<file path="config.mk">
export PLATFORM = asap7
export DESIGN_NAME = fill_engine
export DESIGN_NICKNAME = d
export VERILOG_FILES = /design/src/rtl/fill_engine.sv
export SDC_FILE = /design/constraint.sdc
export NUM_CORES = 1
export LEC_CHECK = 0
export ABC_AREA = 1
export BUFFER_PORTS_ARGS = -buffer_cell BUFx4_ASAP7_75t_R
export CORE_MARGIN = 1.2
export CORE_UTILIZATION = 35
export CORNER = BC
export DETAILED_ROUTE_END_ITERATION = 8
export PLACE_DENSITY = 0.6
export SYNTH_ARGS = -nofsm -noshare
export SYNTH_HDL_FRONTEND = slang
export SYNTH_SLANG_ARGS = --single-unit
</file>
<file path="constraint.sdc">
# times in ps, capacitances in fF
create_clock -name clk -period 280 [get_ports clk]
set_input_delay 56 -clock clk [delete_from_list [all_inputs] [get_ports clk]]
set_output_delay 56 -clock clk [all_outputs]
set_load 0.5 [all_outputs]
</file>
<file path="src/rtl/fill_engine.sv">
// fill_engine
//   Rectangle draw engine driving port B of the 320x200 1-bit framebuffer ram.
//   Accepts one command (rectangle + op). It then walks the rectangle in
//   row-major order, with x changing fastest, and issues one ram request per
//   pixel using the request/rdy_b handshake.
//
//   Ports
//     clk, rst                 clock and asynchronous active-low reset
//     cmd_valid/cmd_ready      command handshake; ready only while idle/done
//     cmd_op                   0 CLEAR, 1 SET, 2 INVERT (read-modify-write), 3 no-op
//     cmd_x0/y0/x1/y1          inclusive rectangle corners; x1/y1 are clamped
//     x_b, y_b                 ram address, held while idle
//     read_b, write_b, in_b    ram request strobes and write data
//     out_b, rdy_b             ram read data and accept/complete strobe
//     busy, done               command in progress / one-cycle completion pulse
//     px_count                 pixels written by the last or current command
module fill_engine #(
  parameter int H_RES = 320,
  parameter int V_RES = 200
) (
  input  logic        clk,
  input  logic        rst,
  input  logic        cmd_valid,
  output logic        cmd_ready,
  input  logic [1:0]  cmd_op,
  input  logic [8:0]  cmd_x0,
  input  logic [7:0]  cmd_y0,
  input  logic [8:0]  cmd_x1,
  input  logic [7:0]  cmd_y1,
  output logic [8:0]  x_b,
  output logic [7:0]  y_b,
  output logic        read_b,
  output logic        write_b,
  output logic        in_b,
  input  logic        out_b,
  input  logic        rdy_b,
  output logic        busy,
  output logic        done,
  output logic [15:0] px_count
);

  localparam logic [8:0] X_MAX = 9'(H_RES - 1);
  localparam logic [7:0] Y_MAX = 8'(V_RES - 1);

  localparam logic [1:0] OP_CLEAR  = 2'd0;
  localparam logic [1:0] OP_SET    = 2'd1;
  localparam logic [1:0] OP_INVERT = 2'd2;
  localparam logic [1:0] OP_NOP    = 2'd3;

  typedef enum logic [1:0] {IDLE, RD, WR, DONE} state_t;

  // Operands that must survive the whole walk. y0 is not needed after
  // accept because rows only ever advance.
  typedef struct packed {
    logic [1:0] op;
    logic [8:0] x0;
    logic [8:0] x1;
    logic [7:0] y1;
  } cmd_t;

  state_t     state;
  cmd_t       cur;
  logic [8:0] x1_clamp;
  logic [7:0] y1_clamp;
  logic       empty;
  logic       last_px;

  always_comb begin
    x1_clamp = (cmd_x1 > X_MAX) ? X_MAX : cmd_x1;
    y1_clamp = (cmd_y1 > Y_MAX) ? Y_MAX : cmd_y1;
  end

  // A no-op command takes the same path as an empty rectangle.
  assign empty   = (cmd_op == OP_NOP) || (cmd_x0 > x1_clamp) || (cmd_y0 > y1_clamp);
  assign last_px = (x_b == cur.x1) && (y_b == cur.y1);

  // All outputs are registered. busy tracks "a request is on the pins".
  // cmd_ready is high exactly in IDLE and DONE.
  always_ff @(posedge clk or negedge rst) begin
    if (!rst) begin
      state     <= IDLE;
      cur       <= '0;
      x_b       <= '0;
      y_b       <= '0;
      read_b    <= 1'b0;
      write_b   <= 1'b0;
      in_b      <= 1'b0;
      busy      <= 1'b0;
      done      <= 1'b0;
      cmd_ready <= 1'b1;
      px_count  <= '0;
    end else begin
      done <= 1'b0;
      case (state)
        // DONE accepts a new command exactly as IDLE does. This allows
        // back-to-back commands without a bubble.
        IDLE, DONE: begin
          state <= IDLE;
          if (cmd_valid) begin
            cur.op   <= cmd_op;
            cur.x0   <= cmd_x0;
            cur.x1   <= x1_clamp;
            cur.y1   <= y1_clamp;
            px_count <= '0;
            if (empty) begin
              // The ram is never touched. The address keeps its last value.
              state     <= DONE;
              done      <= 1'b1;
              cmd_ready <= 1'b1;
              busy      <= 1'b0;
            end else begin
              x_b       <= cmd_x0;
              y_b       <= cmd_y0;
              cmd_ready <= 1'b0;
              busy      <= 1'b1;
              if (cmd_op == OP_INVERT) begin
                state  <= RD;
                read_b <= 1'b1;
              end else begin
                state   <= WR;
                write_b <= 1'b1;
                in_b    <= (cmd_op == OP_SET);
              end
            end
          end
        end

        RD: begin
          if (rdy_b) begin
            // Read data is valid only in the rdy_b cycle. The inverted
            // value becomes the write data for the same pixel.
            read_b  <= 1'b0;
            write_b <= 1'b1;
            in_b    <= ~out_b;
            state   <= WR;
          end
        end

        WR: begin
          if (rdy_b) begin
            px_count <= px_count + 16'd1;
            if (last_px) begin
              write_b   <= 1'b0;
              busy      <= 1'b0;
              done      <= 1'b1;
              cmd_ready <= 1'b1;
              state     <= DONE;
            end else begin
              if (x_b < cur.x1) begin
                x_b <= x_b + 9'd1;
              end else begin
                x_b <= cur.x0;
                y_b <= y_b + 8'd1;
              end
              // CLEAR/SET keep write_b high and stream 1 px/clk. INVERT
              // alternates between read and write.
              if (cur.op == OP_INVERT) begin
                write_b <= 1'b0;
                read_b  <= 1'b1;
                state   <= RD;
              end
            end
          end
        end

        default: state <= IDLE;
      endcase
    end
  end

endmodule

</file>
Word-level counts from Yosys, hierarchy flattened
Index checks and enable logic that the tools add are counted.

storage, ports and cells
  latch bits = 0
  memory bits (read-only) = 0
  output and inout port bits = 39
  register bits after elaboration = 69
  logic and storage cells = 119
  memories = 0
  input port bits = 41
  memory bits (writable) = 0

operators by class
  shift operators = 0
  reductions and logical operators = 16
  magnitude comparators = 5
  equal/unequal tests = 20
  $mul = 0
  bitwise logic cells = 1
  muxes and demuxes = 60
  div/mod/pow operators = 0
  add/subtract/negate cells = 3

operators with widths
  cell                                           number
  two-way mux 9 bit                              6
  two-way mux 8 bit                              6
  two-way mux 16 bit                             2
  case mux 16 bit (2 select lines)               1
  two-way mux 1 bit                              29
  inequality test 2 bit, second input constant   10
  case mux 9 bit (2 select lines)                1
  adder 16 x 1 -> 16 bit, second input constant  1
  case mux 8 bit (2 select lines)                1
  two-way mux 2 bit                              7
  AND reduction 6 bit                            2
  == test 2 bit, second input constant           5
  AND reduction 5 bit                            2
  adder 9 x 1 -> 9 bit, second input constant    1
  == test 9 bit                                  1
  > comparator 9 bit                             1
  > comparator 9 bit, second input constant      1
  less-than comparator 9 bit                     1
  adder 8 x 1 -> 8 bit, second input constant    1
  == test 8 bit                                  1
  > comparator 8 bit                             1
  > comparator 8 bit, second input constant      1
  case mux 1 bit (2 select lines)                4
  AND reduction 7 bit                            1
  other kinds (13)                               18

Depth between registers and ports, before layout
  depth in word-level cells = 8
  mapped depth = 15
  gate-level depth less buffers = 15

Worst setup path before layout
OpenSTA, ideal clock, no wires.

  path type = in2reg
  from = input cmd_x1[6]
  to = register y_b[0]
  library setup time = 15.0 ps
  arrival time = 281.3 ps
  slack = -16.4 ps
  buffers on the path = 1
  cell stages on the path = 13
  cells stage by stage = OAI21x1 -> NAND2x2 -> XOR2x2 -> NAND2x2 -> NOR2x1 -> NAND3x1 -> INVx1 -> AOI21x1 -> OAI21x1 -> NAND3x2 -> BUFx6f -> OAI21x1 -> NAND2x2

between the ends
  cells in the longest elaborated chain, start to end = 7

RTL lines
  item                                 RTL line  source
  start: declaration                   28        input logic [8:0] cmd_x1,
  > comparator 9 bit                   69        x1_clamp = (cmd_x1 > X_MAX) ? X_MAX : cmd_x1;
  two-way mux 9 bit (*)                69
  > comparator 9 bit (*)               74        assign empty = (cmd_op == OP_NOP) || (cmd_x0 > x1_clamp) || (cmd_y0 > y1_clamp);
  logical OR 1 bit (*) (2 in series)   74
  inequality test 2 bit (no line) (*)  -
  AND reduction 6 bit (no line) (*)    -
  end signal: assignment               113       y_b <= cmd_y0;
  end signal: assignment               153       y_b <= y_b + 8'd1;
  end: declaration                     31        output logic [7:0] y_b,

Every way passes the cells marked *; elsewhere a longest branch is shown, timed or not.
A chain may end at the register's enable or synchronous reset.

Worst setup path in the final report
  from = register state[0]
  to = register y_b[0]

between the ends
  cells in the longest elaborated chain, start to end = 4
  elaborated cells between the ends (all ways) = 12
  those cells by class = eq/ne (7); mux (1); reduce/logical (4)

RTL lines
  item                                                                          RTL line  source
  start: declaration                                                            61        state_t state;
  start signal: assignment                                                      81        state <= IDLE;
  start signal: assignment                                                      98        state <= IDLE;
  start signal: assignment                                                      107       state <= DONE;
  == test 2 bit / logical NOT 2 bit (equally long branches)                     94        case (state)
  OR reduction 2 bit                                                            94
  inequality test 2 bit (no line) / nonzero test 2 bit (equally long branches)  -
  AND reduction 6 bit (no line)                                                 -

Parallel ways exist; a longest one is shown, timed or not.

==> run metrics <==
M2 WL 664 um; M4 wire len 108 um; # Max-Cap Violations 0; Die H roughly 17 um; ys async rst share 100.0%; R2R depth 9; DP Cell Count just over 900; Worst Setup End Kind flip-flop; Fin. Hold Viols 0; pre-CTS setup slack -18.85 ps; worst relative slew slack about 62%; Rows 54; Crit path required time between 300 and 400 ps; Seq pwr share between 20% and 30%; die area ~300 sq um; cts hold-fix bufs 0; CTS resizes 0; Top FF cell, synth DFFASRHQNx1; total leakage power about 53 nW; # DRC 0; CTS tree done; Max clock buf depth 2; Initial Util 35.96%; multi-input logic area between 40 and 50 sq um; Final Max Tran Viols 0; FILL cells 1154; post-synthesis sequential element count between 60 and 70; largest net degree at the start of global routing 54; GPL Wtd Cong roughly 0.57; synth-to-layout area growth 26.63%; mapped cell area approximately 78 sq um; Crit-path slowest cell DFFASRHQNx1; post-DR vias/cell about 6.3; post-synth top area share 33.72%; Clock power frac 11.0%; startpoint class of the critical path flip-flop; final period utilization between 90 and 100%; nets 866; Vias 5889; Post-CTS Setup Inserts 0; fraction of final layout cells with drive strength greater than 1 30.36%; setup ws final about 18 ps; WL M3 slightly below 900 um; flop2flop setup slack 18 ps; RR Endpoint y_b[0]$_DFFE_PN0P_; unrepaired setup endpoints after global routing false; post-synth top area cell DFFASRHQNx1; Synth area leaders DFFASRHQNx1 34%, OAI21x1 8.1%, NOR2x1 8.0%; P_int around 1.5 mW; WL final approximately 1700 um; most instantiated cells after synthesis 115 x INVx1, 71 x NOR2x1, 69 x DFFASRHQNx1, 63 x NAND2x1, 58 x AO21x1; switching share of power between 40% and 50%; Num CTS Buffers 9; logic gate share of total power between 60% and 70%; chip width 17.29 um; Sink Count between 60 and 70; num ports 80; Antenna Cells 0; Iter 0 DRT Violations 98; first-pass GRT wire length around 2700 um; Final Non-Filler Cells around 940; most common cell in the netlist INVx1; min cycle time layout approximately 260 ps; vias in the first global route roughly 5800; Switch Pwr ~1.2 mW; DR WL/cell around 1.8 um; Crit Path Class flip-flop to flip-flop; measured slew at the worst slew-check pin 121.5 ps; peak supply drop ~7.2 mV; CP max FO 24; total grt overflow 0; area of the core 215.7 sq um; aggregate global-route resource usage 6.997%; slowest cell delay on critical path roughly 52 ps; Setup TNS 0 ps; worst skew pair latency roughly 48 ps; Worst Hold Class input pin to asynchronous set/reset pin; H-tree Lvls 3; Setup Skew approximately 3.5 ps; r2r startpoint state[0]$_DFFE_PN0P_; setup violators final 0; status complete, no violations; PortBufs 79; DP HPWL about 1400 um; WHS between 20 and 25 ps; unique cell type count in the Yosys netlist 31; crit-path cells INVx1 -> NOR2x1 -> BUFx3 -> INVx1 -> BUFx6f -> NOR2x1 -> INVx1 -> NAND3x1 -> NAND2x2; Syn. warnings 1; CP dominant cell by count INVx1; synthesized area per cell roughly 0.13 sq um; max frequency ~3800 MHz; Register Area between 20 and 30 sq um; Final Util 45.53%; CTS Root Cell BUFx4; antenna-violating nets left 0; Initial DRT Pass Iterations 4; Syn Inst Count about 620; Crit path arrival time 297 ps; PD cells ~27000 nW/um^2; clk slew on worst S/H paths approximately 18 ps; Seq/Total Area, Yosys about a third
[layer usage]
metal  part of all wire [%]  vias up  global-route usage [%]
M7                        0        -                       0
M6                        0        0                       0
M5                      2.6        0                   1.654
M4                      6.4       55                   1.934
M3                       52      261                   14.92
M2                       39     3262                   15.36
M1                        -     2311                       -
[critical path: cells and delay by family, from the launching register on]
kind / cells / cell delay [ps]
and+or+nand+nor: 4 / 55
DFF: 1 / 52
buffers and inverters: 5 / 128
[worst max path at each step]
stage / start / endpoint / slack (ps) / cells past startpoint
3_3_place_gp: cmd_x1[8] / x_b[1]$_DFFE_PN0P_ / -17 / 15
3_5_place_dp: cmd_x1[8] / y_b[6]$_DFFE_PN0P_ / -19 / 15
4_1_cts: state[0]$_DFFE_PN0P_ / y_b[0]$_DFFE_PN0P_ / 18 / 9
2_1_floorplan: cmd_x1[6] / y_b[0]$_DFFE_PN0P_ / -16 / 13
5_1_grt: state[0]$_DFFE_PN0P_ / y_b[0]$_DFFE_PN0P_ / 7 / 9
6_report: state[0]$_DFFE_PN0P_ / y_b[0]$_DFFE_PN0P_ / 18 / 9
[stage by stage]
| step | cell area [sq um] | power (mW) |
|---|---|---|
| 6_report | 98.23 | 2.692 |
| 5_1_grt | 98.23 | 2.805 |
| 4_1_cts | 98.23 | 2.709 |
| 3_5_place_dp | 96.33 | 2.414 |
| 3_3_place_gp | 96.33 | 2.400 |
| 2_1_floorplan | 80.67 | 2.044 |
[cells in the final DEF, fill, tap and decap left out, types with 2 or more instances in the layout]
cell type    instances
INVx1              115
BUFx4               88
NOR2x1              71
DFFASRHQNx1         69
TIEHIx1             69
NAND2x1             63
BUFx3               60
AO21x1              58
OAI21x1             54
XOR2x2              25
AND3x1              25
AOI21x1             20
AND2x2              19
NAND3x1             17
OA21x2              13
XNOR2x2             11
NAND2x2              9
OA22x2               7
AOI22x1              5
AND5x1               4
OR2x2                3
MAJx2                3
BUFx6f               3
NOR3x1               2
OR4x1                2
BUFx12               2
INVx3                2
[kinds of logic (layout without fill, tap and decap cells)]
logic type | after synthesis | count (layout) | synth area share [%]
and+or+nand+nor | 219 | 219 | 27.80
AOI/OAI and AO/OA | 160 | 160 | 22.16
buffers and inverters | 130 | 273 | 8.083
DFF | 69 | 69 | 33.72
xor gates and xnor gates | 37 | 37 | 7.669
adders and majority gates | 3 | 3 | 0.5075
other | 1 | 69 | 0.05639
[layout make-up]
type / count / area share [%]
Clock buffer: 12 / 1.588
Timing Repair Buffer: 142 / 14.00
Sequential cell: 69 / 26.63
Tie cell: 69 / 3.073
Inverter: 115 / 5.121
Multi-Input combinational cell: 419 / 46.04
Tap cell: 108 / 3.206
Clock inverter: 4 / 0.3414
[sequential cells by signal, indices dropped and copies added, names as in the netlist]
register   flops
busy           1
cmd_ready      1
cur           28
done           1
in_b           1
px_count      16
read_b         1
state          2
write_b        1
x_b            9
y_b            8
[power by group through the flow]
stage / clock, mW / sequential [mW] / combinational, mW
2_1_floorplan: 0 / 0.681 / 1.36
3_3_place_gp: 0 / 0.693 / 1.71
3_5_place_dp: 0 / 0.695 / 1.72
4_1_cts: 0.299 / 0.686 / 1.72
5_1_grt: 0.312 / 0.694 / 1.80
6_report: 0.295 / 0.685 / 1.71
No activity file was read; power rests on OpenSTA's default activity.
